File: src/rtl/tile_write_arbiter_if.sv
// Tile write request bundle: two independent valid/ready write channels
// (A = local game logic, B = remote link) feeding the tile RAM arbiter.
// The arbiter connects through the slave modport; requesters use master.
interface tile_write_arbiter_if;
    logic       a_valid;
    logic       a_ready;
    logic [7:0] a_addr;
    logic [3:0] a_data;

    logic       b_valid;
    logic       b_ready;
    logic [7:0] b_addr;
    logic [3:0] b_data;

    modport master (
        output a_valid, a_addr, a_data,
        output b_valid, b_addr, b_data,
        input  a_ready, b_ready
    );

    modport slave (
        input  a_valid, a_addr, a_data,
        input  b_valid, b_addr, b_data,
        output a_ready, b_ready
    );
endinterface

File: src/rtl/tile_write_arbiter.sv
// Tile RAM write arbiter.
// Round-robin arbitration between the local (A) and remote (B) write
// channels into a single registered RAM write port, plus a board-clear
// sequencer that sweeps every tile address with CLEAR_VALUE.
// Optional feature macro: TILE_VBLANK_GATE_EN -- when defined, all tile
// RAM writes (channel writes and clear writes) are confined to vid_on=0.
module tile_write_arbiter #(
    parameter int         NUM_TILES   = 200,
    parameter logic [3:0] CLEAR_VALUE = 4'h0
) (
    input  logic                       clk,
    input  logic                       reset_n,
    input  logic                       vid_on,
    input  logic                       clear_req,
    output logic                       clear_busy,
    output logic                       clear_done,
    tile_write_arbiter_if.slave        wr,
    output logic                       ram_we,
    output logic [7:0]                 ram_addr,
    output logic [3:0]                 ram_wdata,
    output logic                       err_addr
);

    typedef enum logic {
        ST_IDLE,
        ST_CLEAR
    } state_e;

    typedef enum logic {
        GRANT_A,
        GRANT_B
    } grant_e;

    localparam logic [8:0] NUM_TILES_W = 9'(NUM_TILES);
    localparam logic [7:0] LAST_ADDR   = 8'(NUM_TILES - 1);

    state_e     state_q;
    state_e     state_d;
    grant_e     last_grant_q;
    logic       ram_we_q;
    logic       gate_block;
    logic       clear_stall;
    logic       clear_last;
    logic       a_xfer;
    logic       b_xfer;
    logic [7:0] xfer_addr;
    logic [3:0] xfer_data;
    logic       xfer_addr_ok;

`ifdef TILE_VBLANK_GATE_EN
    // Active video owns the tile RAM; writes are only allowed in blanking.
    assign gate_block = vid_on;
`else
    // Without the gate, writes may land in any cycle and vid_on is a don't-care.
    logic unused_vid_on;
    assign unused_vid_on = vid_on;
    assign gate_block    = 1'b0;
`endif

    // A clear cycle stalls (no write, address held) while the gate blocks.
    assign clear_stall = (state_q == ST_CLEAR) && gate_block;
    assign clear_last  = (state_q == ST_CLEAR) && !clear_stall && (ram_addr == LAST_ADDR);

    // The registered write strobe is masked during a stalled clear cycle so
    // the held address is never written twice.
    assign ram_we = ram_we_q && !clear_stall;

    // Grant logic: one ready at most, round-robin on a tie, none while
    // clearing, during a clear request, under the gate, or in reset.
    always_comb begin
        // NOTE: every output of a combinational block gets a default first so
        // no path leaves it unassigned, which would infer a latch.
        wr.a_ready = 1'b0;
        wr.b_ready = 1'b0;
        if (reset_n && (state_q == ST_IDLE) && !clear_req && !gate_block) begin
            if (wr.a_valid && wr.b_valid) begin
                if (last_grant_q == GRANT_B) begin
                    wr.a_ready = 1'b1;
                end else begin
                    wr.b_ready = 1'b1;
                end
            end else begin
                wr.a_ready = wr.a_valid;
                wr.b_ready = wr.b_valid;
            end
        end
    end

    // Transfer detection and selection of the winning channel's payload.
    always_comb begin
        a_xfer       = wr.a_valid && wr.a_ready;
        b_xfer       = wr.b_valid && wr.b_ready;
        xfer_addr    = b_xfer ? wr.b_addr : wr.a_addr;
        xfer_data    = b_xfer ? wr.b_data : wr.a_data;
        xfer_addr_ok = ({1'b0, xfer_addr} < NUM_TILES_W);
    end

    // State register.
    always_ff @(posedge clk or negedge reset_n) begin
        // NOTE: sequential state is assigned with non-blocking (<=) so every
        // register samples its inputs from before the clock edge.
        if (!reset_n) begin
            state_q <= ST_IDLE;
        end else begin
            state_q <= state_d;
        end
    end

    // Next-state logic: a clear request always wins in IDLE; a clear ends
    // after its final address has been presented.
    always_comb begin
        state_d = state_q;
        case (state_q)
            ST_IDLE: begin
                if (clear_req) begin
                    state_d = ST_CLEAR;
                end
            end
            ST_CLEAR: begin
                if (clear_last) begin
                    state_d = ST_IDLE;
                end
            end
            default: state_d = ST_IDLE;
        endcase
    end

    // Write port, clear sequencer, grant history and status flags.
    always_ff @(posedge clk or negedge reset_n) begin
        if (!reset_n) begin
            ram_we_q     <= 1'b0;
            ram_addr     <= 8'd0;
            ram_wdata    <= 4'h0;
            clear_busy   <= 1'b0;
            clear_done   <= 1'b0;
            err_addr     <= 1'b0;
            last_grant_q <= GRANT_B;
        end else begin
            clear_done <= 1'b0;
            case (state_q)
                ST_IDLE: begin
                    if (clear_req) begin
                        // First clear write is presented in the first CLEAR cycle.
                        ram_we_q   <= 1'b1;
                        ram_addr   <= 8'd0;
                        ram_wdata  <= CLEAR_VALUE;
                        clear_busy <= 1'b1;
                        err_addr   <= 1'b0;
                    end else if (a_xfer || b_xfer) begin
                        last_grant_q <= b_xfer ? GRANT_B : GRANT_A;
                        if (xfer_addr_ok) begin
                            ram_we_q  <= 1'b1;
                            ram_addr  <= xfer_addr;
                            ram_wdata <= xfer_data;
                        end else begin
                            // Out-of-range write is swallowed and flagged.
                            ram_we_q <= 1'b0;
                            err_addr <= 1'b1;
                        end
                    end else begin
                        ram_we_q <= 1'b0;
                    end
                end
                ST_CLEAR: begin
                    if (clear_last) begin
                        ram_we_q   <= 1'b0;
                        clear_busy <= 1'b0;
                        clear_done <= 1'b1;
                    end else if (!clear_stall) begin
                        ram_addr <= ram_addr + 8'd1;
                    end
                end
                default: ram_we_q <= 1'b0;
            endcase
        end
    end

endmodule

File: src/flat_wrapper.sv
// flat-port wrapper written by rule: the top's interface ports become plain ports
module tile_write_arbiter_flat 
#(
    parameter int         NUM_TILES   = 200,
    parameter logic [3:0] CLEAR_VALUE = 4'h0
)
  (clk, reset_n, vid_on, clear_req, clear_busy, clear_done, ram_we, ram_addr, ram_wdata, err_addr, wr_a_valid, wr_a_addr, wr_a_data, wr_b_valid, wr_b_addr, wr_b_data, wr_a_ready, wr_b_ready);
  tile_write_arbiter_if wr_i ();
  input  logic clk;
  input  logic reset_n;
  input  logic vid_on;
  input  logic clear_req;
  output logic clear_busy;
  output logic clear_done;
  output logic ram_we;
  output logic [7:0] ram_addr;
  output logic [3:0] ram_wdata;
  output logic err_addr;
  input wire logic [$bits(wr_i.a_valid)-1:0] wr_a_valid;
  input wire logic [$bits(wr_i.a_addr)-1:0] wr_a_addr;
  input wire logic [$bits(wr_i.a_data)-1:0] wr_a_data;
  input wire logic [$bits(wr_i.b_valid)-1:0] wr_b_valid;
  input wire logic [$bits(wr_i.b_addr)-1:0] wr_b_addr;
  input wire logic [$bits(wr_i.b_data)-1:0] wr_b_data;
  output wire logic [$bits(wr_i.a_ready)-1:0] wr_a_ready;
  output wire logic [$bits(wr_i.b_ready)-1:0] wr_b_ready;
  assign wr_i.a_valid = wr_a_valid;
  assign wr_i.a_addr = wr_a_addr;
  assign wr_i.a_data = wr_a_data;
  assign wr_i.b_valid = wr_b_valid;
  assign wr_i.b_addr = wr_b_addr;
  assign wr_i.b_data = wr_b_data;
  assign wr_a_ready = wr_i.a_ready;
  assign wr_b_ready = wr_i.b_ready;
  tile_write_arbiter #(.NUM_TILES(NUM_TILES), .CLEAR_VALUE(CLEAR_VALUE)) u_core (.clk(clk), .reset_n(reset_n), .vid_on(vid_on), .clear_req(clear_req), .clear_busy(clear_busy), .clear_done(clear_done), .wr(wr_i), .ram_we(ram_we), .ram_addr(ram_addr), .ram_wdata(ram_wdata), .err_addr(err_addr));
endmodule
File: config.mk
export PLATFORM = ihp-sg13g2
export DESIGN_NAME = tile_write_arbiter_flat
export DESIGN_NICKNAME = d
export VERILOG_FILES = /design/src/rtl/tile_write_arbiter_if.sv /design/src/rtl/tile_write_arbiter.sv /design/src/flat_wrapper.sv
export SDC_FILE = /design/constraint.sdc
export NUM_CORES = 1
export LEC_CHECK = 0
export BUFFER_PORTS_ARGS = -buffer_cell sg13g2_buf_2
export CORE_UTILIZATION = 48
export CTS_CLUSTER_DIAMETER = 80
export DETAILED_ROUTE_END_ITERATION = 8
export GPL_ROUTABILITY_DRIVEN = 0
export MAX_ROUTING_LAYER = Metal4
export PLACE_DENSITY = 0.84
export SYNTH_ARGS = -nofsm -noshare
export SYNTH_HDL_FRONTEND = slang
export SYNTH_SLANG_ARGS = --single-unit
File: constraint.sdc
create_clock -name clk -period 1.3 [get_ports clk]
set_input_delay 0.26 -clock clk [delete_from_list [all_inputs] [get_ports clk]]
set_output_delay 0.26 -clock clk [all_outputs]
set_load 0.02 [all_outputs]
==> results.yml, run 1 <==
setup_path:
  crit_path_start_kind: "register"
  worst-path-buf-inv: 4
  crit_top_cell: "buf_8"
  criticalPathCategory: "reg -> out"
  required_ns: 1.04
  arrival_ns: 0.96
  path_max_fanout: 4
  worstPathCellList: "nand2b_1 > nand4_1 > buf_2 > inv_4 > buf_8 > buf_8"
  r2r_cells: 7
  r2r_start: "u_core.last_grant_q$_DFFE_PN1P_"
  endpoint_kind: "output pin"
  critical_path.top_delay_family: "buffers and inverters"
  cp-endpoint: "wr_b_ready"
  r2r_slack_ns: 0.08
  cp_slowest_cell: "dfrbpq_2"
  startpoint: "u_core.last_grant_q$_DFFE_PN1P_"
  max_stage_delay_ns: 0.20
  cp.depth: 6
  rr_endpoint: "u_core.ram_wdata[0]$_DFFE_PN0P_"
clocking:
  clock-sinks: 18
  clock_path_buffers: 2
  clk_latency_ns: 0.20
  root_buffer: "buf_2"
  cts_buffers: 5
  cts.clk_slew.worst_paths_ns: 0.06
  cts_tree: "done"
  htreeDepth: 2
  holdBufCountCts: 0
sta:
  drv_fanout: 0
  fin_skew_ns: 0.0159
  report.final.slew_viol_count: 0
  fin_ws_ns: 0.0768
  grt_setup_unrepaired: "yes"
  worstMarginPinSlew_ns: 0.224
  finalSetupViolCount: 0
  slew_headroom_pct: 91.1
  period_share_pct: 94.1
  hold_viol: 0
  fmax_mhz: 818
  min_period_ns: 1.22
layout:
  fin_area_um2: 2910
  antenna_cells: 0
  drive_above_1_share_pct: 30.1
  syn_to_final_growth_pct: 33.3
  final_nets: 249
global_route:
  grtUsagemetal4_pct: 1.39
  antenna_found_initial: 0
  first_global_vias: 1386
  grt_pass1_wl_mm: 9.12
  grt_overflow: 0
  grt_usage_pct: 11.1
  grt_use_metal3_pct: 9.76
  gr-usage-metal2_pct: 22.5
  busiest_layer: "Metal2"
  grt_max_degree: 9
power_and_ir_drop:
  p_leak_uw: 0.108
  power_per_cell_area_nw_per_um2: 670
  ir_worst_vdd_uv: 1590
synthesis:
  syn_nets: 171
  yosys-top-cells-count: "nand3_1 (20), dfrbpq_1 (18), mux2_1 (13)"
  netlist.area_leader.share_pct: 40.4
  synth_top_area_cell: "dfrbpq_1"
  syn_area_um2: 2180
  synthCells: 141
  postSynthAreaPerCell_um2: 15.5
  yosys.cell_types.count: 28
  synth_ff_type: "dfrbpq_1"
  seq_area_frac_synth_pct: 40.4
  synth_seq_cells: 18
  synth.area.top_cells: "dfrbpq_1 (40%), mux2_1 (11%), nand3_1 (8.3%)"
  yosysMostFrequentCell: "nand3_1"
  yosysWarnings: 1
floorplanning:
  ios: 48
  n_tap_cell: 0
  die_area_um2: 10500
  die_y_um: 102
  die_w_um: 102
  initial_core_util_pct: 50.6
  rows: 17
  placeableCoreArea_um2: 4320
routing:
  drc: 0
  drt_iter0_markers: 102
  post_drt_wl_per_cell_um: 26.1
  routed_wl_mm: 5.71
  vias: 1369
  drt-metal2-wl_mm: 3.04
  wl_metal4_um: 564
  via_per_inst: 6.25
  dr_wl_metal3_mm: 2.10
  antenna_left: 0
  drtPass1Iterations: 4
flow_run:
  drv_cap: 0
placement:
  dp_hpwl_mm: 4.62
  port_buffers: 46
  preCtsSetupSlack_ns: -0.102
  placed_area_um2: 2720
status:
  status: "complete, no violations"
hold_path:
  hold_path.class: "in -> reg"
per-layer routing:
metal	share of wire (%)	vias up
Metal5	0	-
Metal3	37	93
Metal2	53	600
Metal1	-	676
Metal4	9.9	0
report_power, final:
| part | switching (uW) | internal [uW] | total [uW] |
|---|---|---|---|
| clock network | 129 | 81.2 | 210 |
| registers | 104 | 973 | 1080 |
| logic | 345 | 317 | 663 |
| total | 578 | 1370 | 1950 |
sequential cells by signal (all words and copies together) (netlist names):
name and flops:
u_core.ram_addr 8, u_core.ram_we_q 1, u_core.clear_busy 1, u_core.state_q 1, u_core.ram_wdata 4, u_core.err_addr 1, u_core.last_grant_q 1, u_core.clear_done 1
worst min-delay path, stage by stage:
cell	delay [ns]
buf_2	0.06
nand4_1	0.04
nand3_1	0.08
final cells by class:
cell class | instances | area (um2)
clock inverter | 2 | 10.9
timing repair buffer | 78 | 728
clock buffer | 5 | 45.4
inverter | 7 | 43.5
fill | 217 | 1410
multi-input combinational | 109 | 1200
sequential | 18 | 885
worst min path at each step:
stage | from | end | slack, ns | cells past startpoint
after global placement | u_core.clear_busy$_DFFE_PN0P_ | u_core.clear_busy$_DFFE_PN0P_ | 0.28 | 2
after detailed placement | u_core.clear_busy$_DFFE_PN0P_ | u_core.clear_busy$_DFFE_PN0P_ | 0.28 | 2
after global routing | wr_a_addr[1] | u_core.ram_addr[1]$_DFFE_PN0P_ | 0.29 | 3
after CTS | wr_a_valid | u_core.last_grant_q$_DFFE_PN1P_ | 0.24 | 3
after floorplan | u_core.last_grant_q$_DFFE_PN1P_ | u_core.last_grant_q$_DFFE_PN1P_ | 0.27 | 2
final | wr_b_addr[1] | u_core.ram_addr[1]$_DFFE_PN0P_ | 0.29 | 3
cell usage in the layout, fill, tap and decap left out, drive strengths merged:
master / Yosys / final
a21o: 3 / 3
a21oi: 5 / 5
a221oi: 1 / 1
a22oi: 2 / 2
and2: 11 / 11
and3: 3 / 3
buf: 7 / 83
dfrbpq: 18 / 18
inv: 7 / 9
mux2: 13 / 13
nand2: 9 / 9
nand2b: 4 / 4
nand3: 20 / 20
nand4: 8 / 8
nor2: 3 / 3
nor2b: 2 / 2
nor3: 1 / 1
nor4: 2 / 2
o21ai: 10 / 10
or2: 2 / 2
or3: 4 / 4
xnor2: 5 / 5
xor2: 1 / 1
kinds of logic after synthesis:
group                  synth area share, %
multiplexers                          10.8
buffers and inverters                 4.90
flip-flops                            40.4
AND/OR/NAND/NOR                       30.3
XOR/XNOR                              3.99
AO/OA/AOI/OAI                         9.63
through the flow:
step | power (uW) | std cells | hold WS (ns) | util (%) | setup TNS (ns)
final | 1950 | 219 | 0.285 | 67.4 | 0
after global routing | 2060 | 219 | 0.286 | 67.4 | -0.00409
after CTS | 1950 | 213 | 0.239 | 65.4 | 0
after detailed placement | 1740 | 203 | 0.283 | 63.0 | -0.962
after global placement | 1700 | 203 | 0.277 | 63.0 | -0.0174
after floorplan | 1470 | 141 | 0.268 | - | 0
repair_timing:
| item | 4_1_cts | 5_1_grt |
|---|---|---|
| gates resized for setup | 6 | 10 |
| setup endpoints to repair | 2 | 15 |
| pin swaps | 2 | 3 |
| setup buffers | 3 | 6 |
Note: power is estimated with default switching activity, not from simulation.
==> run 2, diff against run 1 <==
CTS_BUF_LIST = sg13g2_buf_4 sg13g2_buf_8   (was not set)
==> results.yml, run 2 (synthesis gave the netlist of run 1 again) <==
status:
  status: "complete, no violations"
floorplanning:
  placeableCoreArea_um2: 4320
  initial_core_util_pct: 50.6
  ios: 48
  rows: 17
  n_tap_cell: 0
  die_area_um2: 10500
  die_y_um: 102
  die_w_um: 102
sta:
  grt_setup_unrepaired: "yes"
  period_share_pct: 95.6
  fmax_mhz: 805
  report.final.slew_viol_count: 0
  fin_ws_ns: 0.0577
  whs_ns: 0.287
  slew_headroom_pct: 91.0
  drv_fanout: 0
  worstMarginPinSlew_ns: 0.225
  min_period_ns: 1.24
  fin_skew_ns: 0.00817
  hold_viol: 0
  finalSetupViolCount: 0
layout:
  syn_to_final_growth_pct: 32.1
  reg_top3: "u_core.ram_addr: 8 flops, u_core.ram_wdata: 4 flops"
  regMostFlops: "u_core.ram_addr"
  stdcell_count: 213
  multiInputGateArea_um2: 1210
  fillers: 223
  postLayoutCoreUtil_pct: 66.8
  final_nets: 243
  regArea_um2: 885
  largest_reg_flops: 8
  final_cell_mix: "buf_2 (49), nand3_1 (20), buf_1 (19), dfrbpq_1 (16)"
  antenna_cells: 0
  layout_commonest_cell: "buf_2"
  drive_above_1_share_pct: 31.0
placement:
  dp_hpwl_mm: 4.62
  dp_cells: 203
  preCtsSetupSlack_ns: -0.102
  port_buffers: 46
routing:
  drtPass1Iterations: 4
  vias: 1345
  post_drt_wl_per_cell_um: 27.2
  via_per_inst: 6.31
  drc: 0
  dr_wl_metal3_mm: 2.11
  antenna_left: 0
  wl_metal4_um: 458
  routed_wl_mm: 5.78
  drt_iter0_markers: 108
  drt-metal2-wl_mm: 3.21
clocking:
  cts_tree: "done"
  clock-sinks: 18
  root_buffer: "buf_4"
  htreeDepth: 2
  clock_path_buffers: 2
  cts.clk_slew.worst_paths_ns: 0.04
  clk_latency_ns: 0.19
  cts_buffers: 5
setup_path:
  crit_path_start_kind: "register"
  required_ns: 1.04
  criticalPathCategory: "reg -> out"
  arrival_ns: 0.98
  path_max_fanout: 4
  endpoint_kind: "output pin"
power_and_ir_drop:
  power_per_cell_area_nw_per_um2: 701
  ir_worst_vdd_uv: 2410
  power.total_uw: 2020
  p_leak_uw: 0.109
global_route:
  grt_overflow: 0
  grt_usage_pct: 11.2
  grt_pass1_wl_mm: 9.27
  antenna_found_initial: 0
  first_global_vias: 1414
  grt_max_degree: 9
flow_run:
  drv_cap: 0
hold_path:
  hold_path.class: "reg -> reg"
run 2: cell count changes in the layout (fill, tap and decap cells not counted):
cell    delta
buf_1      -5
buf_2      -5
buf_4      +5
buf_8      -1
nor3_1     -1
nor3_2     +1
run 2: timing repair:
item,4_1_cts,5_1_grt
pin swaps,2,4
gates resized for setup,4,11
setup endpoints to repair,2,16
setup buffers,3,0
hold buffers,0,0
run 2: where the power goes:
| group | total [uW] | internal [uW] | switching, uW |
|---|---|---|---|
| clock network | 280 | 146 | 134 |
| logic | 662 | 314 | 347 |
| registers | 1080 | 977 | 104 |
| total | 2020 | 1440 | 586 |
run 2: per-layer routing:
metal   track usage, %  vias up  part of all wire, %
Metal1               -      659                    -
Metal2            22.8      606                   56
Metal3            9.83       80                   37
Metal4            1.48        0                  7.9
Metal5               -        -                    0
run 2: final timing paths:
| kind | cells past startpoint | from | slack [ns] | end |
|---|---|---|---|---|
| max | 6 | u_core.state_q$_DFF_PN0_ | 0.06 | wr_b_ready |
| min | 2 | u_core.clear_busy$_DFFE_PN0P_ | 0.29 | u_core.clear_busy$_DFFE_PN0P_ |
| max reg2reg | 7 | u_core.state_q$_DFF_PN0_ | 0.09 | u_core.ram_wdata[0]$_DFFE_PN0P_ |
| min reg2reg | 2 | u_core.clear_busy$_DFFE_PN0P_ | 0.29 | u_core.clear_busy$_DFFE_PN0P_ |
| max in group asynchronous | 3 | reset_n | 0.48 | u_core.clear_busy$_DFFE_PN0P_ |
| min in group asynchronous | 2 | reset_n | 0.42 | u_core.state_q$_DFF_PN0_ |
run 2: cell type report:
| type | count | share of cell area (%) |
|---|---|---|
| multi-input cells | 109 | 41.8 |
| repair buffers | 72 | 23.1 |
| inverters | 7 | 1.51 |
| clock inverters | 2 | 0.377 |
| clock buffers | 5 | 2.51 |
| flip-flops and latches | 18 | 30.7 |
run 2: stage by stage:
step	instance area [um2]	setup TNS [ns]
2_1_floorplan	2180	0
3_3_place_gp	2720	-0.0174
3_5_place_dp	2720	-0.962
4_1_cts	2840	0
5_1_grt	2890	-0.00706
6_report	2890	0
run 2: worst max-delay path, stage by stage (launching register included):
cell	delay, ns
dfrbpq_2	0.20
nor2_2	0.06
nand4_1	0.18
buf_2	0.14
inv_4	0.05
buf_8	0.08
buf_2	0.09
==> run 3, diff against run 2 <==
HOLD_SLACK_MARGIN = 0.06   (was not set)
PLACE_DENSITY = not set   (was 0.84)
PLACE_DENSITY_LB_ADDON = 0.2   (was not set)
==> results.yml, run 3 (synthesis gave the netlist of run 1 again) <==
layout:
  fillers: 208
  reg_top3: "u_core.ram_addr: 8 flops, u_core.ram_wdata: 4 flops"
  regMostFlops: "u_core.ram_addr"
  final_cell_mix: "buf_2 (53), buf_1 (50), nand3_1 (20), dfrbpq_1 (17), mux2_1 (12)"
  fin_area_um2: 3170
  stdcell_count: 249
  antenna_cells: 0
  final_nets: 279
  multiInputGateArea_um2: 1200
  drive_above_1_share_pct: 27.7
  largest_reg_flops: 8
  regArea_um2: 884
  syn_to_final_growth_pct: 45.3
  layout_commonest_cell: "buf_2"
sta:
  grt_setup_unrepaired: "yes"
  finalSetupViolCount: 1
  tns_ns: -0.0180
  min_period_ns: 1.32
  fin_skew_ns: 0.00683
  period_share_pct: 101
  fin_ws_ns: -0.0180
  slew_headroom_pct: 90.7
  worstMarginPinSlew_ns: 0.234
  drv_fanout: 0
  fmax_mhz: 759
  hold_viol: 0
  report.final.slew_viol_count: 0
global_route:
  antenna_found_initial: 0
  grt_usage_pct: 10.3
  grt_pass1_wl_mm: 8.55
  grt_overflow: 0
  first_global_vias: 1318
  grt_max_degree: 9
status:
  violations: "setup timing"
  status: "complete, but fails checks"
floorplanning:
  rows: 17
  n_tap_cell: 0
  ios: 48
  die_area_um2: 10500
  die_y_um: 102
  placeableCoreArea_um2: 4320
  initial_core_util_pct: 50.6
  die_w_um: 102
setup_path:
  endpoint_kind: "register"
  arrival_ns: 1.38
  required_ns: 1.36
  criticalPathCategory: "reg -> reg"
  r2r_cells: 15
  path_max_fanout: 2
  crit_path_start_kind: "register"
placement:
  port_buffers: 46
  placed_area_um2: 2750
  dp_cells: 209
  dp_hpwl_mm: 4.40
routing:
  dr_wl_metal3_mm: 2.31
  drt-metal2-wl_mm: 3.28
  via_per_inst: 5.85
  post_drt_wl_per_cell_um: 23.7
  drt_iter0_markers: 100
  routed_wl_mm: 5.91
  antenna_left: 0
  wl_metal4_um: 315
  vias: 1457
  drc: 0
  drtPass1Iterations: 4
power_and_ir_drop:
  p_leak_uw: 0.0939
  power.total_uw: 2090
  power_per_cell_area_nw_per_um2: 658
  ir_worst_vdd_uv: 7210
clocking:
  cts_tree: "done"
  clock_path_buffers: 2
  cts.clk_slew.worst_paths_ns: 0.04
  holdBufCountCts: 0
  root_buffer: "buf_4"
  clk_latency_ns: 0.19
  cts_buffers: 5
  htreeDepth: 2
  clock-sinks: 18
hold_path:
  hold_path.class: "in -> async"
flow_run:
  drv_cap: 0
run 3: critical path: stages, from the launching register on:
cell      delay [ns]
dfrbpq_1        0.19
buf_1           0.07
buf_1           0.07
buf_1           0.07
buf_1           0.07
buf_1           0.07
buf_1           0.08
buf_1           0.07
buf_1           0.06
buf_1           0.07
buf_1           0.07
buf_1           0.07
buf_1           0.07
buf_1           0.07
o21ai_1         0.05
o21ai_1         0.04
run 3: area by class of cell:
type	instances	share of cell area (%)
Sequential cell	18	27.8
Clock inverter	2	0.343
Multi-Input combinational cell	109	37.9
Clock buffer	5	2.29
Inverter	7	1.37
Timing Repair Buffer	108	30.3
run 3: power breakdown:
part / switching, uW / internal, uW / total [uW]
Sequential: 60.7 / 975 / 1040
Combinational: 401 / 373 / 774
Clock: 131 / 146 / 277
Total: 593 / 1490 / 2090
run 3: worst paths after layout:
path | slack, ns | to | start
hold reg to reg | 0.29 | u_core.clear_busy$_DFFE_PN0P_ | u_core.clear_busy$_DFFE_PN0P_
hold / removal | 0.27 | u_core.last_grant_q$_DFFE_PN1P_ | reset_n
min in group clk | 0.27 | u_core.ram_addr[2]$_DFFE_PN0P_ | wr_b_addr[2]
setup reg to reg | -0.02 | u_core.last_grant_q$_DFFE_PN1P_ | u_core.last_grant_q$_DFFE_PN1P_
setup / recovery | -0.02 | u_core.last_grant_q$_DFFE_PN1P_ | u_core.last_grant_q$_DFFE_PN1P_
max in group asynchronous | 0.58 | u_core.ram_addr[5]$_DFFE_PN0P_ | reset_n
run 3: timing repair:
action                     4_1_cts  5_1_grt
setup buffers                    5       36
pin swaps                        4        6
setup endpoints to repair        2       16
resized for setup                8        9
run 3: layer usage:
layer	GRT usage [%]	share of wire [%]
Metal2	20.1	56
Metal3	10.5	39
Metal4	0.139	5.3
Metal5	-	0
run 3: per-stage QoR:
step	util, %	hold slack [ns]	worst slack [ns]
floorplan	-	0.268	0.0825
global placement	63.7	0.278	-0.0204
detailed placement	63.7	0.282	-0.0948
CTS	67.5	0.266	-0.0196
global route	73.5	0.258	-0.0942
finish	73.5	0.268	-0.0180
